<file path="src/rtl/cmp_pkg.sv">
// Shared types for the serial magnitude comparator: FSM states and the
// one-hot lt/eq/gt result word.
package cmp_pkg;

   typedef enum logic [0:0] {
      IDLE = 1'b0,
      SCAN = 1'b1
   } state_t;

   typedef struct packed {
      logic lt;
      logic eq;
      logic gt;
   } result_t;

   localparam result_t RES_NONE = 3'b000;
   localparam result_t RES_LT   = 3'b100;
   localparam result_t RES_EQ   = 3'b010;
   localparam result_t RES_GT   = 3'b001;

endpackage

</file>
<file path="src/rtl/cmp_digit.sv">
// Combinational unsigned comparator for one digit of the serial scan.
module cmp_digit #(
   parameter int DIGIT = 4
) (
   input  logic [DIGIT-1:0] a,
   input  logic [DIGIT-1:0] b,
   output logic             lt,
   output logic             eq,
   output logic             gt
);

   assign lt = (a < b);
   assign eq = (a == b);
   assign gt = (a > b);

endmodule

</file>
<file path="src/rtl/mag_cmp_serial.sv">
// Sequential magnitude comparator: scans operands MS digit first, DIGIT bits
// per cycle, terminating on the first differing digit.
module mag_cmp_serial
   import cmp_pkg::*;
#(
   parameter int WIDTH = 16,
   parameter int DIGIT = 4
) (
   input  logic             clk,
   input  logic             rst,
   input  logic             start,
   input  logic             signed_mode,
   input  logic [WIDTH-1:0] a,
   input  logic [WIDTH-1:0] b,
   output logic             busy,
   output logic             done,
   output logic             lt,
   output logic             eq,
   output logic             gt
);

   localparam int N  = WIDTH / DIGIT;
   localparam int KW = (N > 1) ? $clog2(N) : 1;
   localparam logic [KW-1:0]    K_TOP    = KW'(N - 1);
   localparam logic [WIDTH-1:0] MSB_MASK = WIDTH'(1) << (WIDTH - 1);

   generate
      if (DIGIT < 1 || (WIDTH % DIGIT) != 0) begin : g_param_check
         $error("mag_cmp_serial: WIDTH must be a non-zero multiple of DIGIT");
      end
   endgenerate

   state_t           state_reg, state_next;
   logic [KW-1:0]    k_reg, k_next;
   logic [WIDTH-1:0] a_reg, a_next;
   logic [WIDTH-1:0] b_reg, b_next;
   result_t          res_reg, res_next;
   logic             done_reg, done_next;

   logic [DIGIT-1:0] a_dig, b_dig;
   logic             d_lt, d_eq, d_gt;

   assign a_dig = a_reg[int'(k_reg)*DIGIT +: DIGIT];
   assign b_dig = b_reg[int'(k_reg)*DIGIT +: DIGIT];

   cmp_digit #(.DIGIT(DIGIT)) u_digit (
      .a  (a_dig),
      .b  (b_dig),
      .lt (d_lt),
      .eq (d_eq),
      .gt (d_gt)
   );

   always_comb begin
      state_next = state_reg;
      k_next     = k_reg;
      a_next     = a_reg;
      b_next     = b_reg;
      res_next   = res_reg;
      done_next  = 1'b0;
      case (state_reg)
         IDLE: begin
            if (start) begin
               // Flipping the sign bit maps two's complement onto offset
               // binary, so the same unsigned scan yields the signed order.
               a_next     = signed_mode ? (a ^ MSB_MASK) : a;
               b_next     = signed_mode ? (b ^ MSB_MASK) : b;
               k_next     = K_TOP;
               state_next = SCAN;
            end
         end
         SCAN: begin
            if (!d_eq) begin
               res_next   = d_lt ? RES_LT : (d_gt ? RES_GT : RES_NONE);
               done_next  = 1'b1;
               state_next = IDLE;
            end else if (k_reg == '0) begin
               res_next   = RES_EQ;
               done_next  = 1'b1;
               state_next = IDLE;
            end else begin
               k_next = k_reg - 1'b1;
            end
         end
         default: state_next = IDLE;
      endcase
   end

   always_ff @(posedge clk) begin
      if (rst) begin
         state_reg <= IDLE;
         k_reg     <= K_TOP;
         a_reg     <= '0;
         b_reg     <= '0;
         res_reg   <= RES_NONE;
         done_reg  <= 1'b0;
      end else begin
         state_reg <= state_next;
         k_reg     <= k_next;
         a_reg     <= a_next;
         b_reg     <= b_next;
         res_reg   <= res_next;
         done_reg  <= done_next;
      end
   end

   assign busy = (state_reg == SCAN);
   assign done = done_reg;
   assign lt   = res_reg.lt;
   assign eq   = res_reg.eq;
   assign gt   = res_reg.gt;

endmodule

</file>
<file path="config.mk">
export PLATFORM = asap7
export DESIGN_NAME = mag_cmp_serial
export DESIGN_NICKNAME = d
export VERILOG_FILES = /design/src/rtl/cmp_pkg.sv /design/src/rtl/cmp_digit.sv /design/src/rtl/mag_cmp_serial.sv
export SDC_FILE = /design/constraint.sdc
export NUM_CORES = 1
export LEC_CHECK = 0
export ABC_AREA = 1
export BUFFER_PORTS_ARGS = -buffer_cell BUFx2_ASAP7_75t_R
export CORE_MARGIN = 1
export CORE_UTILIZATION = 60
export CORNER = WC
export CTS_CLUSTER_SIZE = 12
export DETAILED_ROUTE_END_ITERATION = 8
export GPL_TIMING_DRIVEN = 0
export PLACE_DENSITY = 0.86
export SYNTH_ARGS = -nofsm -noshare
export SYNTH_HDL_FRONTEND = slang
export SYNTH_HIERARCHICAL = 1
export SYNTH_MINIMUM_KEEP_SIZE = 0
export SYNTH_SLANG_ARGS = --single-unit
</file>
<file path="constraint.sdc">
# times in ps, capacitances in fF
create_clock -name clk -period 990 [get_ports clk]
set_clock_uncertainty 10 [all_clocks]
set_input_delay 49.5 -clock clk [delete_from_list [all_inputs] [get_ports clk]]
set_output_delay 49.5 -clock clk [all_outputs]
set_load 1 [all_outputs]
</file>
==> results of run 1 <==
layout by cell type (no fill, tap or decap):
cell / n
BUFx6f: 4
AO21x1: 11
INVx4: 1
INVx2: 3
XOR2x1: 2
OA21x2: 46
AOI21x1: 21
NOR2x1: 7
BUFx10: 1
NOR2x2: 3
NAND3x1: 1
AND2x4: 1
NAND2x1: 6
AOI22x1: 8
BUFx3: 4
XNOR2x2: 3
INVx1: 31
OAI21x1: 14
AND2x2: 10
OR4x1: 1
DFFHQNx1: 39
OA211x2: 2
NAND2x2: 1
OR3x1: 1
BUFx2: 85
timing repair:
action | in CTS | in global routing
hold buffers | 32 | 0
endpoints found under the hold margin | 32 | 0
endpoints found under the setup margin | 0 | 0
stage by stage:
stage | cell area, um^2 | worst slack, ps | power, W
after floorplan | 29.4 | 445 | 0.0000812
after global placement | 33.8 | 412 | 0.0000864
after detailed placement | 33.8 | 409 | 0.0000869
after CTS | 36.8 | 406 | 0.000107
after global routing | 36.8 | 378 | 0.000111
final | 36.8 | 403 | 0.000107
final cells by class:
class / instances / area [um^2]
Clock buffer: 8 / 0.714
Timing Repair Buffer: 72 / 5.25
Inverter: 35 / 1.62
Multi-Input combinational cell: 138 / 15.1
Buffer: 14 / 1.37
Tap cell: 50 / 1.46
Sequential cell: 39 / 11.4
Fill cell: 238 / 10.2
path summary, 6_finish.rpt:
| check | startpoint | endpoint | depth (start not counted) |
|---|---|---|---|
| worst min-delay path | signed_mode | b_reg[15] | 3 |
| worst min register to register | lt | lt | 3 |
| worst max-delay path | k_reg[1] | eq | 13 |
| worst max register to register | k_reg[1] | eq | 13 |
layer usage:
layer | global-route usage (%) | up-vias | wire length [um] | share of wire [%]
M6 | 0 | 0 | 0 | 0
M4 | 3.75 | 25 | 42 | 8.2
M3 | 18.4 | 91 | 256 | 50
M1 | - | 899 | - | -
M7 | 0 | - | 0 | 0
M2 | 17.4 | 1132 | 192 | 37
M5 | 3.38 | 0 | 23 | 4.5
worst max-delay path, cell delays in order, from the launching register on:
cell      delay, ps
DFFHQNx1        100
BUFx6f           46
INVx1            35
NOR2x2           48
AOI22x1          44
OAI21x1          39
XOR2x1           47
NOR2x1           27
INVx1            24
NOR2x2           32
INVx1            25
NAND2x1          27
OA211x2          42
BUFx2            26
cell families (layout without fill, tap and decap cells):
kind of cell | Yosys count | in the layout | share of synthesized area (%)
AOI/OAI and AO/OA | 102 | 102 | 37.9
xor gates and xnor gates | 5 | 5 | 2.82
buffers and inverters | 49 | 129 | 10.2
DFF | 39 | 39 | 38.7
and+or+nand+nor | 31 | 31 | 10.5
power breakdown:
group          total (W)  internal [W]  switching, W
Sequential     0.0000448     0.0000427    0.00000200
Combinational  0.0000423     0.0000202     0.0000217
Clock          0.0000202    0.00000887     0.0000113
==> flow_metrics.env, run 1 <==
export IMPL_status="finished, final reports clean"
export IMPL_maxCapViolCount=0
export IMPL_cts_max_path_buffers=2
export IMPL_cts_sinks=39
export IMPL_drcViolationCount=0
export IMPL_startpoint_type="flop"
export IMPL_finalSetupViolations=0
export IMPL_core_area_um2=47.0
export IMPL_area_growth_pct=25.2
export IMPL_gp_congestion=0.509
export IMPL_synth_common_cells="OA21x2 (46), DFFHQNx1 (39), INVx1 (31)"
export IMPL_dp_hpwl_um=374
export IMPL_post_cts_setup_buffers=0
export IMPL_cts_tree="built"
export IMPL_wl_per_cell_um=1.45
export IMPL_cp_max_fo=10
export IMPL_final_core_util_pct=78.4
export IMPL_synth_area_um2=29.4
export IMPL_synth_avg_cell_area_um2=0.130
export IMPL_fp_dieW_um=9.00
export IMPL_synth_area_leaders="DFFHQNx1 (39%), OA21x2 (16%), AOI21x1 (8.3%)"
export IMPL_pin_count=41
export IMPL_worst_hold_path_type="in -> reg"
export IMPL_rsz0062_at_grt="false"
export IMPL_synth_distinct_cells=24
export IMPL_overflow=0
export IMPL_clk_pin_slew_ps=55
export IMPL_leakage_nw=454
export IMPL_finalWirelength_um=515
export IMPL_tightest_slew_ps=100
export IMPL_drtIter0Drc=17
export IMPL_die_h_um=9.00
export IMPL_die_area_um2=81.0
export IMPL_rows=25
export IMPL_clock_latency_ps=79
export IMPL_htree_levels=2
export IMPL_final_period_utilization_pct=59.3
export IMPL_yosysWarnings=33
export IMPL_placed_cells=316
export IMPL_ir_drop_mv=0.720
export IMPL_worstSetupEndpointType="flop"
export IMPL_relSlewSlack_pct=68.7
export IMPL_start_util_pct=62.6
export IMPL_ys_ff_latch=39
export IMPL_postRouteAntennaNets=0
export IMPL_synthArstFlopShare_pct=0
export IMPL_final_nets=341
export IMPL_hold_viol=0
export IMPL_setup_worst_path_class="reg -> reg"
export IMPL_num_antenna_cells=0
export IMPL_fin_setup_tns_ps=0
export IMPL_vias=2147
export IMPL_yosys_area_top_type_share_pct=38.7
export IMPL_slew_violations=0
export IMPL_grt_pass1_vias=2176
export IMPL_grt_max_degree=12
export IMPL_grt_pass1_wl_um=892
export IMPL_arrival_ps=644
export IMPL_powerDensity_mw_per_mm2=2910
export IMPL_fmax_ghz=1.70
export IMPL_rrSetupSlack_ps=403
export IMPL_crit_required_ps=1048
export IMPL_io_buffers=40
export IMPL_cts_resized=0
export IMPL_cts_buffers=5
export IMPL_synthCells=226
export IMPL_synth_net_count=262
export IMPL_grt_util_all_layers_pct=8.80
export IMPL_min_period_ps=587
export IMPL_synth_flop_cell="DFFHQNx1"
export IMPL_root_buffer="BUFx2"
export IMPL_timing_hold_ws_ps=5.58
export IMPL_stdcell_count=356
export IMPL_via_per_inst=6.03
export IMPL_yosysMostFrequentCell="OA21x2"
export IMPL_first_pass_iters=3
export IMPL_synth_top_area_cell="DFFHQNx1"
export IMPL_drive_gt1_share_pct=53.6
export IMPL_ys_seq_area_share_pct=38.7
No activity file was read; power rests on OpenSTA's default activity.
==> run 2: changes to the inputs <==
Settings changed: ABC_AREA 1 to 0, CORE_UTILIZATION 60 to 57, PLACE_DENSITY 0.86 to 0.81.
Clock period 990 ps to 610 ps, I/O delays scaled along.
==> run 2 against run 1 <==
Against the previous run: first-iteration DRC count rose to 3.1 times the previous value; synthesized area rose by 11%; highest routed layer unchanged; clock power rose by 55%.
==> flow_metrics.env, run 2 <==
export IMPL_synth_area_um2=32.8
export IMPL_whs_path_depth=3
export IMPL_drcViolationCount=0
export IMPL_first_pass_iters=3
export IMPL_worstHoldStart="b[13]"
export IMPL_pin_count=41
export IMPL_status="finished, final reports clean"
export IMPL_ir_drop_mv=1.01
export IMPL_leakage_nw=501
export IMPL_synthArstFlopShare_pct=0
export IMPL_yosys_area_top_type_share_pct=34.7
export IMPL_synthCells=251
export IMPL_clk_pin_slew_ps=56
export IMPL_cts_tree="built"
export IMPL_path_common_cell="BUFx2"
export IMPL_fp_dieW_um=9.58
export IMPL_synth_distinct_cells=30
export IMPL_regToRegEndpoint="gt"
export IMPL_htree_levels=2
export IMPL_postRouteAntennaNets=0
export IMPL_root_buffer="BUFx2"
export IMPL_final_period_utilization_pct=95.7
export IMPL_min_to="b_reg[13]"
export IMPL_dp_hpwl_um=413
export IMPL_area_growth_pct=16.4
export IMPL_placed_cells=345
export IMPL_cts_buffers=5
export IMPL_stdcell_count=356
export IMPL_synth_area_leaders="DFFHQNx1 (35%), OA211x2 (15%), NAND2x1 (11%)"
export IMPL_min_period_ps=584
export IMPL_gp_congestion=0.507
export IMPL_ys_seq_area_share_pct=34.7
export IMPL_crit_path_cell_trace="BUFx3, BUFx2, OA211x2, AO21x1, XNOR2x2, AND2x4, AND4x2, NOR2x1, AND3x1, AO32x1, BUFx2"
export IMPL_start_util_pct=59.9
export IMPL_drtIter0Drc=52
export IMPL_powerDensity_mw_per_mm2=4090
export IMPL_setup_worst_path_class="reg -> reg"
export IMPL_vias=2160
export IMPL_rrSetupSlack_ps=26
export IMPL_wl_per_cell_um=1.53
export IMPL_synth_top_area_cell="DFFHQNx1"
export IMPL_cts_max_path_buffers=2
export IMPL_r2r_start="k_reg[1]"
export IMPL_ys_ff_latch=39
export IMPL_grt_max_degree=12
export IMPL_yosysMostFrequentCell="NAND2x1"
export IMPL_final_nets=337
export IMPL_critical_path_slowest_cell="DFFHQNx1"
export IMPL_synth_avg_cell_area_um2=0.131
export IMPL_synth_flop_cell="DFFHQNx1"
export IMPL_cts_sinks=39
export IMPL_core_area_um2=54.7
export IMPL_clock_latency_ps=79
export IMPL_rsz0062_at_grt="false"
export IMPL_num_antenna_cells=0
export IMPL_finalSetupViolations=0
export IMPL_rows=27
export IMPL_crit_required_ps=682
export IMPL_overflow=0
export IMPL_drive_gt1_share_pct=55.0
export IMPL_relSlewSlack_pct=68.0
export IMPL_synth_common_cells="NAND2x1 (43), OA211x2 (41), DFFHQNx1 (39)"
export IMPL_slowest_delay_ps=90
export IMPL_synth_net_count=287
export IMPL_final_fill_count=304
export IMPL_startpoint_type="flop"
export IMPL_layout_commonest_cell="BUFx2"
export IMPL_finalWirelength_um=544
export IMPL_worstSetupEndpointType="flop"
export IMPL_die_area_um2=91.9
export IMPL_yosysWarnings=33
export IMPL_p_total_w=0.000156
export IMPL_r2r_cells=11
export IMPL_via_per_inst=6.07
export IMPL_post_cts_setup_buffers=0
export IMPL_slew_violations=0
export IMPL_maxCapViolCount=0
export IMPL_tightest_slew_ps=102
export IMPL_cp_max_fo=10
export IMPL_fmax_ghz=1.71
export IMPL_hold_viol=0
export IMPL_grt_pass1_wl_um=912
export IMPL_layout_common_cells="BUFx2 (71), NAND2x1 (43), OA211x2 (41), DFFHQNx1 (39)"
export IMPL_cts_resized=0
export IMPL_fin_setup_tns_ps=0
export IMPL_grt_util_all_layers_pct=8.04
export IMPL_io_buffers=40
export IMPL_die_h_um=9.58
export IMPL_grt_pass1_vias=2126
export IMPL_arrival_ps=655
export IMPL_worst_hold_path_type="in -> reg"
export IMPL_holdBufCountCts=3
==> run 2: stage by stage <==
stage	setup slack, ps	utilization (%)	cell area [um^2]	hold WS (ps)
6_report	26.2	69.8	38.2	6.92
5_1_grt	10.5	69.8	38.2	1.46
4_1_cts	30.9	69.8	38.2	5.63
3_5_place_dp	37.6	68.1	37.3	55.3
3_3_place_gp	41.5	68.1	37.3	53.7
2_1_floorplan	66.1	-	32.8	13.5
==> run 2: cell type report <==
class,instances,area [um^2],share of cell area [%]
clock buffer,8,0.671,1.76
tap,54,1.57,4.13
multi-input combinational,140,14.6,38.3
inverter,22,0.977,2.56
buffer,50,5.80,15.2
sequential,39,11.4,29.8
timing repair buffer,43,3.13,8.21
==> run 2: layer usage <==
metal | global-route usage (%) | routed length [um] | up-vias | share of wire, %
M2 | 17.6 | 222 | 1140 | 41
M3 | 15.7 | 254 | 91 | 47
M5 | 2.91 | 24 | 0 | 4.4
M4 | 3.15 | 43 | 25 | 7.9
M1 | - | - | 904 | -
M6 | 0 | 0 | 0 | 0
M7 | 0 | 0 | - | 0
==> run 2: how the worst max path moves through the flow <==
stage             start  endpoint  cells after the start
3_5_place_dp   k_reg[1]        gt                     11
4_1_cts        k_reg[1]        gt                     11
3_3_place_gp   k_reg[1]        gt                     11
2_1_floorplan  k_reg[1]        gt                     11
6_report       k_reg[1]        gt                     11
5_1_grt        k_reg[1]        lt                     10
==> run 2: cells by family (layout without fill, tap and decap cells) <==
kind of cell / Yosys count / count (layout) / synth area share, %
adder cells (fa/ha/maj): 3 / 3 / 1.20
XOR/XNOR: 5 / 5 / 2.49
AO/OA/AOI/OAI: 68 / 68 / 23.3
buffers and inverters: 72 / 123 / 20.7
flip-flops: 39 / 39 / 34.7
AND/OR/NAND/NOR: 64 / 64 / 17.6
==> run 2: worst max-delay path, delay by kind of cell (launching register included) <==
family / cells / cell delay [ps]
buffers and inverters: 3 / 136
xor gates and xnor gates: 1 / 46
and+or+nand+nor: 4 / 163
AOI/OAI and AO/OA: 3 / 138
DFF: 1 / 90
==> run 2: power by group <==
| part | switching (W) | internal (W) | total (W) | leakage (nW) |
|---|---|---|---|---|
| clock network | 0.0000189 | 0.0000124 | 0.0000313 | 9.43 |
| logic | 0.0000202 | 0.0000323 | 0.0000529 | 381 |
| registers | 0.00000451 | 0.0000673 | 0.0000719 | 110 |
| total | 0.0000437 | 0.000112 | 0.000156 | 501 |
==> run 3: changes to the inputs <==
Settings changed: PLACE_DENSITY 0.81 to 0.8.
==> run 3 against run 2 <==
Against the previous run: critical path depth is the same; power is 19% higher; wire length up 3.5%; first-iteration DRC count down 12%; critical path type unchanged; register-to-register slack got worse by 5 ps; worst setup slack got worse by 4.9 ps; flip-flop and latch count is the same; maximum frequency fell by 0.83%; design area up 6.4%; sequential power barely moved.
==> flow_metrics.env, run 3 (synthesis gave the netlist of run 2 again) <==
export IMPL_status="finished, final reports clean"
export IMPL_cts_sinks=39
export IMPL_clk_pin_slew_ps=61
export IMPL_tightest_slew_ps=101
export IMPL_comb_power_share_pct=29.6
export IMPL_stdcell_count=379
export IMPL_arrival_ps=659
export IMPL_path_common_cell="BUFx2"
export IMPL_cts_max_path_buffers=2
export IMPL_vias=2294
export IMPL_crit_family="simple AND/OR/NAND/NOR gates"
export IMPL_p_seq_share_pct=38.8
export IMPL_overflow=0
export IMPL_r2r_start="k_reg[1]"
export IMPL_cts_resized=0
export IMPL_grt_pass1_wl_um=908
export IMPL_grt_pass1_vias=2151
export IMPL_root_buffer="BUFx2"
export IMPL_crit_required_ps=681
export IMPL_cts_buffers=5
export IMPL_crit_path_cell_trace="BUFx3, BUFx2, OA211x2, AO21x1, XNOR2x2, AND2x4, AND4x2, NOR2x1, AND3x1, AO32x1, BUFx2"
export IMPL_leakage_nw=542
export IMPL_cp_max_fo=10
export IMPL_hold_viol=0
export IMPL_startpoint_type="flop"
export IMPL_via_per_inst=6.05
export IMPL_critical_path_slowest_cell="DFFHQNx1"
export IMPL_die_h_um=9.58
export IMPL_finalWirelength_um=563
export IMPL_drtIter0Drc=46
export IMPL_intPower_w=0.000139
export IMPL_fmax_ghz=1.70
export IMPL_rows=27
export IMPL_relSlewSlack_pct=68.5
export IMPL_num_antenna_cells=0
export IMPL_worst_hold_path_type="in -> reg"
export IMPL_htree_levels=2
export IMPL_core_area_um2=54.7
export IMPL_gp_congestion=0.526
export IMPL_setup_worst_path_class="reg -> reg"
export IMPL_whs_path_depth=3
export IMPL_wl_per_cell_um=1.49
export IMPL_io_buffers=40
export IMPL_ir_drop_mv=1.28
export IMPL_die_area_um2=91.9
export IMPL_slowest_delay_ps=93
export IMPL_area_growth_pct=23.9
export IMPL_placed_cells=345
export IMPL_timing_hold_ws_ps=5.61
export IMPL_slew_violations=0
export IMPL_layout_commonest_cell="BUFx2"
export IMPL_worstHoldStart="b[2]"
export IMPL_drcViolationCount=0
export IMPL_post_cts_setup_buffers=0
export IMPL_holdBufCountCts=3
export IMPL_final_nets=360
export IMPL_power_clock_fraction_pct=31.6
export IMPL_layout_common_cells="BUFx2 (93), NAND2x1 (43), OA211x2 (41), DFFHQNx1 (39)"
export IMPL_finalSetupViolations=0
export IMPL_pin_count=41
export IMPL_final_period_utilization_pct=96.5
export IMPL_regToRegEndpoint="gt"
export IMPL_switchingPower_w=0.0000460
export IMPL_worstSetupEndpointType="flop"
export IMPL_grt_max_degree=14
export IMPL_drive_gt1_share_pct=58.2
export IMPL_powerDensity_mw_per_mm2=4560
export IMPL_maxCapViolCount=0
export IMPL_postRouteAntennaNets=0
export IMPL_rrSetupSlack_ps=21
export IMPL_p_sw_share_pct=24.8
export IMPL_crit_buf_inv=3
export IMPL_start_util_pct=59.9
export IMPL_clock_latency_ps=82
export IMPL_first_pass_iters=2
export IMPL_min_period_ps=589
export IMPL_min_to="b_reg[2]"
export IMPL_fp_dieW_um=9.58
export IMPL_dp_hpwl_um=421
export IMPL_fin_setup_tns_ps=0
export IMPL_grt_util_all_layers_pct=7.98
export IMPL_cts_tree="built"
export IMPL_rsz0062_at_grt="false"
export IMPL_r2r_cells=11
-- run 3: cell count changes in the layout (fill, tap and decap cells not counted) --
cell	previous run	this run
BUFx2	71	93
BUFx10	0	1
BUFx24	0	2
BUFx4f	2	0
-- run 3: routing by layer --
| layer | routed length, um | vias up | track usage [%] |
|---|---|---|---|
| M1 | - | 950 | - |
| M5 | 25 | 0 | 3.24 |
| M4 | 37 | 27 | 3.42 |
| M3 | 277 | 87 | 15.7 |
| M6 | 0 | 0 | 0 |
| M7 | 0 | - | 0 |
| M2 | 222 | 1230 | 16.7 |
-- run 3: worst register-to-register path, delay by kind of cell, from the launching register on --
kind            cells  stage delay, ps
simple gates        4             162
compound gates      3             139
buf+inv             3             138
flops               1              93
xor+xnor            1              47
-- run 3: worst max-delay path by stage --
stage	from	to	cells after the start
after floorplan	k_reg[1]	gt	11
after global placement	k_reg[1]	gt	11
after detailed placement	k_reg[1]	gt	11
after CTS	k_reg[1]	gt	11
after global routing	k_reg[1]	gt	11
final	k_reg[1]	gt	11
-- run 3: area by class of cell --
| class | count | area, um^2 |
|---|---|---|
| Tap cell | 54 | 1.57 |
| Timing Repair Buffer | 66 | 4.81 |
| Multi-Input combinational cell | 140 | 14.6 |
| Clock buffer | 8 | 1.44 |
| Fill cell | 304 | 14.1 |
| Buffer | 50 | 5.80 |
| Inverter | 22 | 0.977 |
| Sequential cell | 39 | 11.4 |
-- run 3: through the flow --
| stage | setup slack (ps) | util [%] | power [W] | instance area (um^2) |
|---|---|---|---|---|
| final | 21.3 | 74.2 | 0.000185 | 40.6 |
| after global routing | 3.85 | 74.2 | 0.000190 | 40.6 |
| after CTS | 26.0 | 71.2 | 0.000184 | 38.9 |
| after detailed placement | 37.5 | 68.1 | 0.000127 | 37.3 |
| after global placement | 43.5 | 68.1 | 0.000126 | 37.3 |
| after floorplan | 66.1 | - | 0.000119 | 32.8 |
-- run 3: power by group through the flow --
stage	Clock [W]	Combinational [W]	Sequential (W)
after floorplan	0	0.0000454	0.0000736
after global placement	0	0.0000520	0.0000744
after detailed placement	0	0.0000524	0.0000744
after CTS	0.0000588	0.0000529	0.0000720
after global routing	0.0000606	0.0000573	0.0000723
final	0.0000585	0.0000548	0.0000719
